<file path="src/rtl/ram_burst_ctrl.sv">
// ram_burst_ctrl: burst sequencer in front of a single-port RAM that samples on negedge.
// Takes a command (direction, base address, beat count minus one) and then either
// accepts write beats over a valid/ready handshake or streams read beats out
// with a fixed one-cycle latency. All RAM pins come from posedge flops, so they are
// stable half a cycle before the RAM samples them.
module ram_burst_ctrl #(
    parameter int ADDR_W = 10,
    parameter int DATA_W = 8
) (
    input  logic              clk,
    input  logic              rst_n,
    input  logic              cmd_valid,
    output logic              cmd_ready,
    input  logic              cmd_rw,
    input  logic [ADDR_W-1:0] cmd_addr,
    input  logic [ADDR_W-1:0] cmd_len,
    input  logic              wr_valid,
    output logic              wr_ready,
    input  logic [DATA_W-1:0] wr_data,
    output logic              rd_valid,
    output logic [DATA_W-1:0] rd_data,
    output logic              busy,
    output logic              done,
    output logic              ram_en,
    output logic              ram_rw,
    output logic [ADDR_W-1:0] ram_addr,
    output logic [DATA_W-1:0] ram_wdata,
    input  logic [DATA_W-1:0] ram_rdata
);

    typedef enum logic [1:0] {
        ST_IDLE  = 2'd0,
        ST_WRITE = 2'd1,
        ST_READ  = 2'd2,
        ST_FIN   = 2'd3
    } state_t;

    localparam logic [ADDR_W-1:0] ADDR_ONE = ADDR_W'(1);

    state_t              state_reg, state_next;
    logic [ADDR_W-1:0]   addr_reg, addr_next;
    logic [ADDR_W-1:0]   cnt_reg, cnt_next;
    logic                ram_en_reg, ram_en_next;
    logic                ram_rw_reg, ram_rw_next;
    logic [ADDR_W-1:0]   ram_addr_reg, ram_addr_next;
    logic [DATA_W-1:0]   ram_wdata_reg, ram_wdata_next;
    logic                done_reg, done_next;
    logic                rd_valid_reg;
    logic [DATA_W-1:0]   rd_data_reg;

    assign cmd_ready = (state_reg == ST_IDLE);
    assign wr_ready  = (state_reg == ST_WRITE);
    assign busy      = (state_reg != ST_IDLE);
    assign done      = done_reg;
    assign ram_en    = ram_en_reg;
    assign ram_rw    = ram_rw_reg;
    assign ram_addr  = ram_addr_reg;
    assign ram_wdata = ram_wdata_reg;
    assign rd_valid  = rd_valid_reg;
    assign rd_data   = rd_data_reg;

    // Next-state and next RAM-pin values; the RAM is idle unless a beat is issued this cycle.
    always_comb begin
        state_next     = state_reg;
        addr_next      = addr_reg;
        cnt_next       = cnt_reg;
        ram_en_next    = 1'b0;
        ram_rw_next    = ram_rw_reg;
        ram_addr_next  = ram_addr_reg;
        ram_wdata_next = ram_wdata_reg;
        done_next      = 1'b0;
        case (state_reg)
            ST_IDLE: begin
                if (cmd_valid) begin
                    addr_next  = cmd_addr;
                    cnt_next   = cmd_len;
                    state_next = cmd_rw ? ST_READ : ST_WRITE;
                end
            end
            ST_WRITE: begin
                // A cycle without wr_valid is a gap: no RAM access, nothing advances.
                if (wr_valid) begin
                    ram_en_next    = 1'b1;
                    ram_rw_next    = 1'b0;
                    ram_addr_next  = addr_reg;
                    ram_wdata_next = wr_data;
                    addr_next      = addr_reg + ADDR_ONE;
                    cnt_next       = cnt_reg - ADDR_ONE;
                    if (cnt_reg == '0) begin
                        state_next = ST_FIN;
                    end
                end
            end
            ST_READ: begin
                // Reads never stall: one address per cycle until the count runs out.
                ram_en_next   = 1'b1;
                ram_rw_next   = 1'b1;
                ram_addr_next = addr_reg;
                addr_next     = addr_reg + ADDR_ONE;
                cnt_next      = cnt_reg - ADDR_ONE;
                if (cnt_reg == '0) begin
                    state_next = ST_FIN;
                end
            end
            ST_FIN: begin
                done_next  = 1'b1;
                state_next = ST_IDLE;
            end
            default: begin
                state_next = ST_IDLE;
            end
        endcase
    end

    // State, burst pointer/counter and registered RAM pins.
    always_ff @(posedge clk or negedge rst_n) begin
        if (!rst_n) begin
            state_reg     <= ST_IDLE;
            addr_reg      <= '0;
            cnt_reg       <= '0;
            ram_en_reg    <= 1'b0;
            ram_rw_reg    <= 1'b1;
            ram_addr_reg  <= '0;
            ram_wdata_reg <= '0;
            done_reg      <= 1'b0;
        end else begin
            state_reg     <= state_next;
            addr_reg      <= addr_next;
            cnt_reg       <= cnt_next;
            ram_en_reg    <= ram_en_next;
            ram_rw_reg    <= ram_rw_next;
            ram_addr_reg  <= ram_addr_next;
            ram_wdata_reg <= ram_wdata_next;
            done_reg      <= done_next;
        end
    end

    // Capture RAM read data only after a read-enabled cycle, so undefined RAM output never leaks.
    always_ff @(posedge clk or negedge rst_n) begin
        if (!rst_n) begin
            rd_valid_reg <= 1'b0;
            rd_data_reg  <= '0;
        end else begin
            rd_valid_reg <= ram_en_reg && ram_rw_reg;
            if (ram_en_reg && ram_rw_reg) begin
                rd_data_reg <= ram_rdata;
            end
        end
    end

endmodule
</file>
<file path="config.mk">
export PLATFORM = asap7
export DESIGN_NAME = ram_burst_ctrl
export DESIGN_NICKNAME = d
export VERILOG_FILES = /design/src/rtl/ram_burst_ctrl.sv
export SDC_FILE = /design/constraint.sdc
export NUM_CORES = 1
export LEC_CHECK = 0
export BUFFER_PORTS_ARGS = -buffer_cell BUFx2_ASAP7_75t_R
export CAP_MARGIN = 20
export CORE_MARGIN = 1.2
export CORE_UTILIZATION = 55
export CORNER = WC
export CTS_CLUSTER_SIZE = 8
export DETAILED_ROUTE_END_ITERATION = 6
export PLACE_DENSITY = 0.93
export SYNTH_ARGS = -nofsm -noshare
export SYNTH_HDL_FRONTEND = slang
export SYNTH_SLANG_ARGS = --single-unit
</file>
<file path="constraint.sdc">
# times in ps, capacitances in fF
create_clock -name clk -period 440 [get_ports clk]
set_input_delay 110 -clock clk [delete_from_list [all_inputs] [get_ports clk]]
set_output_delay 110 -clock clk [all_outputs]
set_load 2 [all_outputs]
</file>
==> flow_metrics.py, run 1 <==
metrics = {
    "critical_path": {
        "start_kind": "flop",
        "worst-path-max-fanout": 17,
        "cpMaxStageDelayCell": "DFFASRHQNx1",
        "worst_setup_path_end_kind": "flop",
        "crit_required_ps": 503,
        "cp_common_cell": "OA21x2",
        "path_cells": "BUFx2, XOR2x2, BUFx6f, OA21x2, OAI21x1, OA21x2",
        "arrival_ps": 496,
        "critical_path_class": "flop to flop",
        "reg2reg_depth": 6,
        "max_stage_delay_ps": 136,
    },
    "clock_tree": {
        "cts_num_sinks": 52,
        "clock_latency_ps": 87,
        "cts.path.max_buffers": 2,
        "cts_buffers": 5,
        "clk_pin_slew_ps": 72,
        "cts_tree": "built",
        "ctsRootBufferMaster": "BUFx2",
        "cts_max_level": 2,
    },
    "cells_and_area": {
        "regArea_sq_um": 19.7,
        "multi_input_area_sq_um": 16.8,
        "fillers": 360,
        "syn2layout_area_growth_pct": 26.5,
        "nNetsFinal": 464,
        "diodes": 0,
        "drive_gt1_share_pct": 33.0,
    },
    "yosys": {
        "synth_area_leader_cell": "DFFASRHQNx1",
        "syn_area_per_cell_sq_um": 0.143,
        "seq_area_frac_synth_pct": 48.7,
        "ys_seq_elements": 52,
        "synth_cells": 284,
        "synthTopCellsByArea": "DFFASRHQNx1 (49%), AO21x1 (7.3%), INVx1 (4.9%)",
        "syn-cell-area_sq_um": 40.5,
        "ys.flop_type": "DFFASRHQNx1",
        "synth_simple_gate_area_share_pct": 15.6,
        "synth_cell_types": 29,
        "synth_compound_area_share_pct": 25.1,
        "yosysMostFrequentCell": "DFFASRHQNx1",
        "synth_top_area_share_pct": 48.7,
        "yosysWarnings": 1,
        "ys_async_sr_fraction_pct": 100,
        "synth_comb_area_leader": "compound AO/OA/AOI/OAI gates",
        "synth_commonest_cells": "DFFASRHQNx1 (52), INVx1 (45), AO21x1 (34)",
        "synthXorXnorAreaFrac_pct": 0.792,
        "synth_fa_ha_area_share_pct": 0,
    },
    "floorplan": {
        "core_area_sq_um": 71.4,
        "rows": 31,
        "ios": 74,
        "start_util_pct": 56.7,
        "die_area_sq_um": 121,
        "die_height_microns": 11.0,
        "die_w_microns": 11.0,
    },
    "sta": {
        "fmaxAchievable_mhz": 2310,
        "finalHoldViolations": 0,
        "worst_pin_slew_ps": 200,
        "fin_worst_skew_ps": 8.94,
        "fin_setup_tns_ps": 0,
        "timing.slew.headroom_pct": 37.5,
        "setup_violations": 0,
        "holdWs_ps": 21.1,
        "period_minus_slack_ps": 433,
        "finalCritPeriodShare_pct": 98.4,
        "slew_viol_final": 0,
        "rsz0062_at_grt": "false",
    },
    "power_and_ir_drop": {
        "powerDensity_nw_per_um2": 11200,
        "leakagePower_nw": 502,
        "vdd_ir_drop_max_mv": 3.16,
    },
    "hold_path": {
        "hp-class": "input pin to flop",
        "min_delay_path_depth": 2,
    },
    "route": {
        "drc": 0,
        "via_per_inst": 6.53,
        "dr.pass1.iters": 4,
        "via_count": 3174,
        "wl_microns": 852,
        "ant_nets": 0,
        "wl_per_cell_microns": 1.75,
        "first_iter_violations": 80,
    },
    "grt": {
        "grt_max_degree": 30,
        "grt_pass1_wl_microns": 1390,
        "grt_overflow": 0,
        "grt_pass1_vias": 2887,
        "grt_usage_pct": 8.60,
    },
    "place": {
        "gp_congestion": 0.534,
        "portBuffers": 73,
        "dp_hpwl_microns": 648,
    },
    "run_status": {
        "status": "completed",
    },
    "flow_run": {
        "maxCapViolations": 0,
    },
}
## per-layer routing
layer  up-vias  wire [microns]  GRT usage, %
M1        1190               -             -
M2        1688             295          20.4
M3         271             409          16.9
M4          25             121          2.66
M5           0              25          2.11
M6           0               0             0
M7           -               0             0
## final cells by class
type / count / share of cell area (%)
Tap cell: 62 / 3.53
Timing Repair Buffer: 104 / 15.6
Multi-Input combinational cell: 163 / 32.8
Sequential cell: 52 / 38.5
Tie cell: 52 / 4.44
Clock inverter: 1 / 0.171
Inverter: 45 / 3.87
Clock buffer: 7 / 1.19
## worst max-delay path: cells and delay by family, from the launching register on
kind                   cells  cell delay, ps
XOR/XNOR                   1              77
buffers and inverters      2             107
AO/OA/AOI/OAI              3              83
flip-flops                 1             136
## through the flow
| stage | instances | cell area [sq um] | setup slack, ps | power, mW | utilization [%] |
|---|---|---|---|---|---|
| 2_1_floorplan | 335 | 42.7 | 30.1 | 0.461 | - |
| 3_3_place_gp | 465 | 49.4 | 15.8 | 0.505 | 69.1 |
| 3_5_place_dp | 465 | 49.4 | 5.79 | 0.513 | 69.1 |
| 4_1_cts | 480 | 50.7 | 0.355 | 0.568 | 70.9 |
| 5_1_grt | 486 | 51.2 | 0.952 | 0.597 | 71.8 |
| 6_report | 486 | 51.2 | 7.25 | 0.575 | 71.8 |
## timing repair
item | in CTS | in global routing
endpoints found under the hold margin | 0 | 0
cloned | 0 | 0
setup endpoints to repair | 10 | 9
hold buffers | 0 | 0
gates resized for setup | 4 | 7
setup buffers | 8 | 6
pin swaps | 1 | 1
## cell usage in the layout, fill, tap and decap left out, types with 3 or more instances in the layout
cell type / instances
OAI21x1: 9
BUFx2: 101
AOI21x1: 12
AO21x1: 34
AND3x1: 22
OA211x2: 4
DFFASRHQNx1: 52
NOR2x1: 10
OA21x2: 10
AND4x1: 6
OR3x1: 11
BUFx6f: 4
AOI22x1: 11
OA22x2: 3
BUFx3: 4
NAND2x1: 7
INVx1: 44
OR4x1: 4
OAI22x1: 4
TIEHIx1: 52
AND2x2: 4
## path summary, 6_finish.rpt
| check | startpoint | end | slack, ps |
|---|---|---|---|
| worst max-delay path | state_reg[0] | addr_reg[8] | 7 |
| worst min-delay path | wr_valid | ram_rw | 21 |
| worst max register to register | state_reg[0] | addr_reg[8] | 7 |
| worst min register to register | cnt_reg[3] | cnt_reg[3] | 83 |
| max in group asynchronous | rst_n | cnt_reg[6] | 275 |
| min in group asynchronous | rst_n | rd_valid | 34 |
## logic make-up after synthesis
group | Yosys count
other | 1
DFF | 52
buffers and inverters | 68
xor gates and xnor gates | 2
AOI/OAI and AO/OA | 92
and+or+nand+nor | 69
## power breakdown
group	leakage [nW]	switching, mW	total [mW]	internal (mW)
combinational	361	0.158	0.306	0.148
clock	10.4	0.0345	0.0524	0.0179
sequential	131	0.0358	0.216	0.180
total	502	0.228	0.575	0.346
(Power assumes the default switching activity.)
==> inputs of run 2 (changes only) <==
--- a/config.mk
+++ b/config.mk
@@ -5,7 +5,7 @@
 export SDC_FILE = /design/constraint.sdc
 export NUM_CORES = 1
 export LEC_CHECK = 0
-export BUFFER_PORTS_ARGS = -buffer_cell BUFx2_ASAP7_75t_R
+export BUFFER_PORTS_ARGS = -buffer_cell BUFx3_ASAP7_75t_R
 export CAP_MARGIN = 20
 export CORE_MARGIN = 1.2
 export CORE_UTILIZATION = 55
@@ -13,6 +13,7 @@
 export CTS_CLUSTER_SIZE = 8
 export DETAILED_ROUTE_END_ITERATION = 6
 export PLACE_DENSITY = 0.93
+export SETUP_SLACK_MARGIN = 50.0
 export SYNTH_ARGS = -nofsm -noshare
 export SYNTH_HDL_FRONTEND = slang
 export SYNTH_SLANG_ARGS = --single-unit
==> run 2 against run 1 <==
Count of clock-buffer cells in the layout is 1 lower. Utilization increased by 4.2 points. Via count is 4.6% higher. Hold slack worse by 5.7 ps. Final area rose by 5.9%. Register-to-register slack lost 4 ps. Wire length is 9.2% higher. Worst setup slack worse by 7.0 ps. Non-clock buffer count grew 14. Critical path type is now flop to primary output. Critical endpoint is now cmd_ready.
==> flow_metrics.py, run 2 (synthesized netlist as in run 1, its figures left out) <==
metrics = {
    "sta": {
        "rsz0062_at_grt": "true",
        "fin_worst_skew_ps": 10.6,
        "fmaxAchievable_mhz": 2270,
        "finalCritPeriodShare_pct": 100,
        "finalHoldViolations": 0,
        "setup_violations": 0,
        "period_minus_slack_ps": 440,
        "slew_viol_final": 0,
        "fin_setup_tns_ps": 0,
        "worst_pin_slew_ps": 198,
        "timing.slew.headroom_pct": 38.1,
    },
    "run_status": {
        "status": "completed",
    },
    "clock_tree": {
        "cts_buffers": 5,
        "clock_latency_ps": 89,
        "cts_max_level": 2,
        "cts_num_sinks": 52,
        "clk_pin_slew_ps": 77,
        "cts.path.max_buffers": 2,
        "cts_tree": "built",
        "ctsRootBufferMaster": "BUFx2",
    },
    "power_and_ir_drop": {
        "total_power_uw": 615,
        "swShare_pct": 39.6,
        "power.share.combinational_pct": 56.6,
        "vdd_ir_drop_max_mv": 3.74,
        "powerDensity_nw_per_um2": 11300,
        "leakagePower_nw": 592,
        "clockPowerShare_pct": 8.1,
        "intPower_uw": 370,
        "p_switching_uw": 244,
        "power_frac_seq_pct": 35.3,
    },
    "cells_and_area": {
        "nNetsFinal": 481,
        "multi_input_area_sq_um": 17.4,
        "regArea_sq_um": 19.7,
        "fin_cells": 503,
        "final_common_cell": "BUFx3",
        "drive_gt1_share_pct": 35.8,
        "final_cell_mix": "BUFx3 (80), DFFASRHQNx1 (52), TIEHIx1 (52)",
        "final_area_sq_um": 54.3,
        "fillers": 349,
        "diodes": 0,
        "syn2layout_area_growth_pct": 33.9,
    },
    "critical_path": {
        "arrival_ps": 330,
        "critical_path_class": "flop to primary output",
        "reg2reg_depth": 7,
        "max_stage_delay_ps": 119,
        "rr_endpoint": "addr_reg[2]",
        "r2r-start": "state_reg[1]",
        "start_kind": "flop",
        "r2r_setup_slack_ps": 3,
        "cpMaxStageDelayCell": "DFFASRHQNx1",
        "worst-path-max-fanout": 4,
        "worst_setup_path_end_kind": "primary output",
        "cp_common_cell": "BUFx6f",
        "path_cells": "BUFx6f, NAND2x2, BUFx6f, INVx3, BUFx6f",
        "crit_required_ps": 330,
    },
    "hold_path": {
        "min_to": "ram_rw",
        "min_delay_path_depth": 2,
        "hp-class": "input pin to flop",
        "worstHoldStart": "wr_valid",
    },
    "floorplan": {
        "ios": 74,
        "rows": 31,
        "start_util_pct": 56.7,
        "core_area_sq_um": 71.4,
        "die_w_microns": 11.0,
        "die_area_sq_um": 121,
        "die_height_microns": 11.0,
    },
    "route": {
        "wl_microns": 930,
        "wl_per_cell_microns": 1.85,
        "ant_nets": 0,
        "drc": 0,
        "via_per_inst": 6.60,
        "first_iter_violations": 87,
        "via_count": 3321,
        "dr.pass1.iters": 4,
    },
    "grt": {
        "grt_pass1_vias": 3085,
        "grt_pass1_wl_microns": 1470,
        "grt_max_degree": 37,
        "grt_overflow": 0,
        "grt_usage_pct": 9.22,
    },
    "place": {
        "numPlacedInstances": 468,
        "dp_hpwl_microns": 654,
        "portBuffers": 73,
        "place_area_sq_um": 50.6,
        "gp_congestion": 0.517,
    },
    "flow_run": {
        "maxCapViolations": 0,
    },
}
[run 2: cell count changes in the layout (fill, tap and decap cells not counted), moves of 2 or more]
| cell | change |
|---|---|
| BUFx2 | -67 |
| BUFx6f | +3 |
| XNOR2x1 | +3 |
| BUFx3 | +76 |
| INVx1 | -2 |
[run 2: repair_timing]
action                     CTS  global route
setup buffers               19             5
hold buffers                 0             0
hold endpoints to repair     0             0
resized for setup           14             8
setup endpoints to repair   18            34
pin swaps                    7             2
gates cloned                 2             1
[run 2: layout make-up]
type	count	area share (%)
clock buffers	6	0.806
clock inverters	2	0.349
inverters	45	3.74
repair buffers	118	19.2
well taps	62	3.33
multi-input cells	166	32.1
flip-flops and latches	52	36.3
tie cells	52	4.19
[run 2: how the worst max path moves through the flow]
stage | endpoint | start
detailed placement | addr_reg[8] | state_reg[1]
finish | cmd_ready | state_reg[1]
CTS | cmd_ready | state_reg[1]
global placement | addr_reg[5] | state_reg[1]
global route | cmd_ready | state_reg[1]
floorplan | addr_reg[0] | state_reg[1]
[run 2: stage by stage]
stage | hold WS, ps | setup WS (ps) | utilization (%)
after floorplan | 67.2 | 41.7 | -
after global placement | 82.2 | 40.9 | 70.9
after detailed placement | 83.7 | 35.9 | 70.9
after CTS | 15.0 | 5.41 | 75.0
after global routing | 9.05 | -11.9 | 76.0
final | 15.4 | 0.204 | 76.0
[run 2: worst max-delay path: cells and delay by family, from the launching register on]
family                 cells  cell delay, ps
DFF                        1             119
and+or+nand+nor            1              18
buffers and inverters      4             103
[run 2: power by group through the flow]
stage,sequential (mW),clock (mW),combinational [mW]
after global placement,0.217,0,0.299
after global routing,0.220,0.0529,0.364
after detailed placement,0.220,0,0.307
final,0.217,0.0497,0.348
after CTS,0.216,0.0492,0.337
after floorplan,0.219,0,0.243
[run 2: routing by layer]
metal	routed length, microns	share of wire (%)	vias up	GRT usage, %
M6	0	0	0	0
M4	130	14	28	2.83
M1	-	-	1222	-
M5	26	2.8	0	2.18
M2	307	33	1773	20.8
M7	0	0	-	0
M3	466	50	298	19.1
==> inputs of run 3 (changes only) <==
--- a/config.mk
+++ b/config.mk
@@ -13,6 +13,7 @@
 export CTS_CLUSTER_SIZE = 8
 export DETAILED_ROUTE_END_ITERATION = 6
 export PLACE_DENSITY = 0.93
+export RECOVER_POWER = 50
 export SETUP_SLACK_MARGIN = 50.0
 export SYNTH_ARGS = -nofsm -noshare
 export SYNTH_HDL_FRONTEND = slang
==> run 3 against run 2 <==
Die area stayed put. Via count is 0.60% lower. Wire length is 0.22% lower. Worst setup slack better by 1.2 ps. Final area is 0.11% lower. Hold slack worse by 0.45 ps. Total power is 0.10% lower. First-iteration DRC count is 3.4% lower. Largest cell class unchanged. Largest power group unchanged.
==> flow_metrics.py, run 3 (synthesized netlist as in run 1, its figures left out) <==
metrics = {
    "route": {
        "via_count": 3301,
        "wl_m3_microns": 471,
        "drc": 0,
        "wl_m4_microns": 126,
        "wirelength_m2_microns": 303,
        "dr.pass1.iters": 3,
        "wl_microns": 928,
        "ant_nets": 0,
        "first_iter_violations": 84,
        "wl_per_cell_microns": 1.84,
        "via_per_inst": 6.56,
    },
    "floorplan": {
        "ios": 74,
        "start_util_pct": 56.7,
        "die_height_microns": 11.0,
        "die_area_sq_um": 121,
        "rows": 31,
        "core_area_sq_um": 71.4,
        "die_w_microns": 11.0,
    },
    "clock_tree": {
        "cts.path.max_buffers": 2,
        "holdBufCountCts": 0,
        "cts_max_level": 2,
        "cts_buffers": 5,
        "cts_tree": "built",
        "clk_pin_slew_ps": 78,
        "clock_latency_ps": 90,
        "ctsRootBufferMaster": "BUFx2",
        "cts_num_sinks": 52,
    },
    "cells_and_area": {
        "final_common_cell": "BUFx3",
        "syn2layout_area_growth_pct": 33.8,
        "final_cell_mix": "BUFx3 (79), DFFASRHQNx1 (52), TIEHIx1 (52)",
        "drive_gt1_share_pct": 35.8,
        "nNetsFinal": 481,
        "diodes": 0,
    },
    "critical_path": {
        "path_cells": "BUFx6f, NAND2x2, BUFx6f, INVx3, BUFx6f",
        "cp_common_cell": "BUFx6f",
        "worst-path-buf-inv": 4,
        "cpMaxStageDelayCell": "DFFASRHQNx1",
        "crit_required_ps": 330,
        "max_stage_delay_ps": 119,
        "worst-path-max-fanout": 4,
        "critical-path-top-delay-family": "flip-flops",
        "critical_path_class": "flop to primary output",
        "start_kind": "flop",
        "path_depth": 5,
        "worst_setup_path_end_kind": "primary output",
        "arrival_ps": 329,
        "reg2reg_depth": 7,
    },
    "sta": {
        "rsz0062_at_grt": "true",
        "finalWorstSetupSlack_ps": 1.44,
        "finalHoldViolations": 0,
        "period_minus_slack_ps": 439,
        "fin_worst_skew_ps": 11.3,
        "worst_pin_slew_ps": 249,
        "setup_violations": 0,
        "timing.slew.headroom_pct": 22.1,
        "finalCritPeriodShare_pct": 99.7,
        "fmaxAchievable_mhz": 2280,
        "slew_viol_final": 0,
        "fin_setup_tns_ps": 0,
    },
    "hold_path": {
        "hp-class": "input pin to flop",
        "min_delay_path_depth": 2,
    },
    "grt": {
        "grt_pass1_wl_microns": 1470,
        "grt_pass1_vias": 3085,
        "grtUsagem2_pct": 20.8,
        "use_m4_pct": 2.83,
        "grtUsagem3_pct": 19.1,
        "grt_max_degree": 37,
        "grt_overflow": 0,
        "grt-busiest-layer": "M2",
        "grt_usage_pct": 9.22,
    },
    "place": {
        "gp_congestion": 0.517,
        "portBuffers": 73,
        "dp_slack_ps": 35.9,
        "dp_hpwl_microns": 654,
    },
    "power_and_ir_drop": {
        "leakagePower_nw": 591,
        "vdd_ir_drop_max_mv": 3.72,
        "powerDensity_nw_per_um2": 11300,
    },
    "flow_run": {
        "maxCapViolations": 0,
    },
    "run_status": {
        "status": "completed",
    },
}
run 3: cell types whose count changed in the layout (fill, tap and decap cells not counted):
cell	previous run	this run
BUFx2	34	36
BUFx3	80	79
BUFx5	1	0
run 3: what timing repair did:
item / CTS / global route
setup endpoints to repair: 18 / 34
resized for setup: 14 / 8
setup buffers: 19 / 5
pin swaps: 7 / 2
gates cloned: 2 / 1
run 3: worst register-to-register path: cells and delay by family (launching register included):
| kind | cells | stage delay (ps) |
|---|---|---|
| flip-flops | 1 | 119 |
| AO/OA/AOI/OAI | 3 | 83 |
| buffers and inverters | 3 | 139 |
| XOR/XNOR | 1 | 72 |
run 3: layer usage:
metal,vias up,part of all wire (%)
M7,-,0
M6,0,0
M5,0,2.8
M4,25,14
M3,273,51
M2,1781,33
M1,1222,-
run 3: through the flow:
step	total power, mW	hold slack (ps)	utilization [%]	cell area, sq um	std cells
after floorplan	0.462	67.2	-	42.8	335
after global placement	0.517	82.2	70.9	50.6	468
after detailed placement	0.526	83.7	70.9	50.6	468
after CTS	0.603	15.0	75.0	53.6	497
after global routing	0.636	9.05	75.9	54.2	503
final	0.614	15.0	75.9	54.2	503
run 3: power breakdown:
| part | internal (mW) | leakage, nW | total [mW] | switching (mW) |
|---|---|---|---|---|
| Sequential | 0.180 | 131 | 0.217 | 0.0362 |
| Combinational | 0.176 | 451 | 0.348 | 0.171 |
| Clock | 0.0133 | 8.84 | 0.0494 | 0.0361 |
| Total | 0.370 | 591 | 0.614 | 0.243 |
run 3: area by class of cell:
cell class / count / area, sq um
clock buffers: 6 / 0.437
clock inverters: 2 / 0.190
fillers: 352 / 17.2
inverters: 45 / 2.03
multi-input cells: 166 / 17.4
flip-flops and latches: 52 / 19.7
well taps: 62 / 1.81
tie cells: 52 / 2.27
repair buffers: 118 / 10.4
run 3: path summary, 6_finish.rpt:
| path | end | startpoint | slack, ps |
|---|---|---|---|
| worst max-delay path | cmd_ready | state_reg[1] | 1 |
| worst min-delay path | ram_rw | wr_valid | 15 |
| worst max register to register | addr_reg[2] | state_reg[1] | 2 |
| worst min register to register | cnt_reg[3] | cnt_reg[3] | 82 |
| max in group asynchronous | state_reg[1] | rst_n | 212 |
| min in group asynchronous | rd_data[7] | rst_n | 54 |
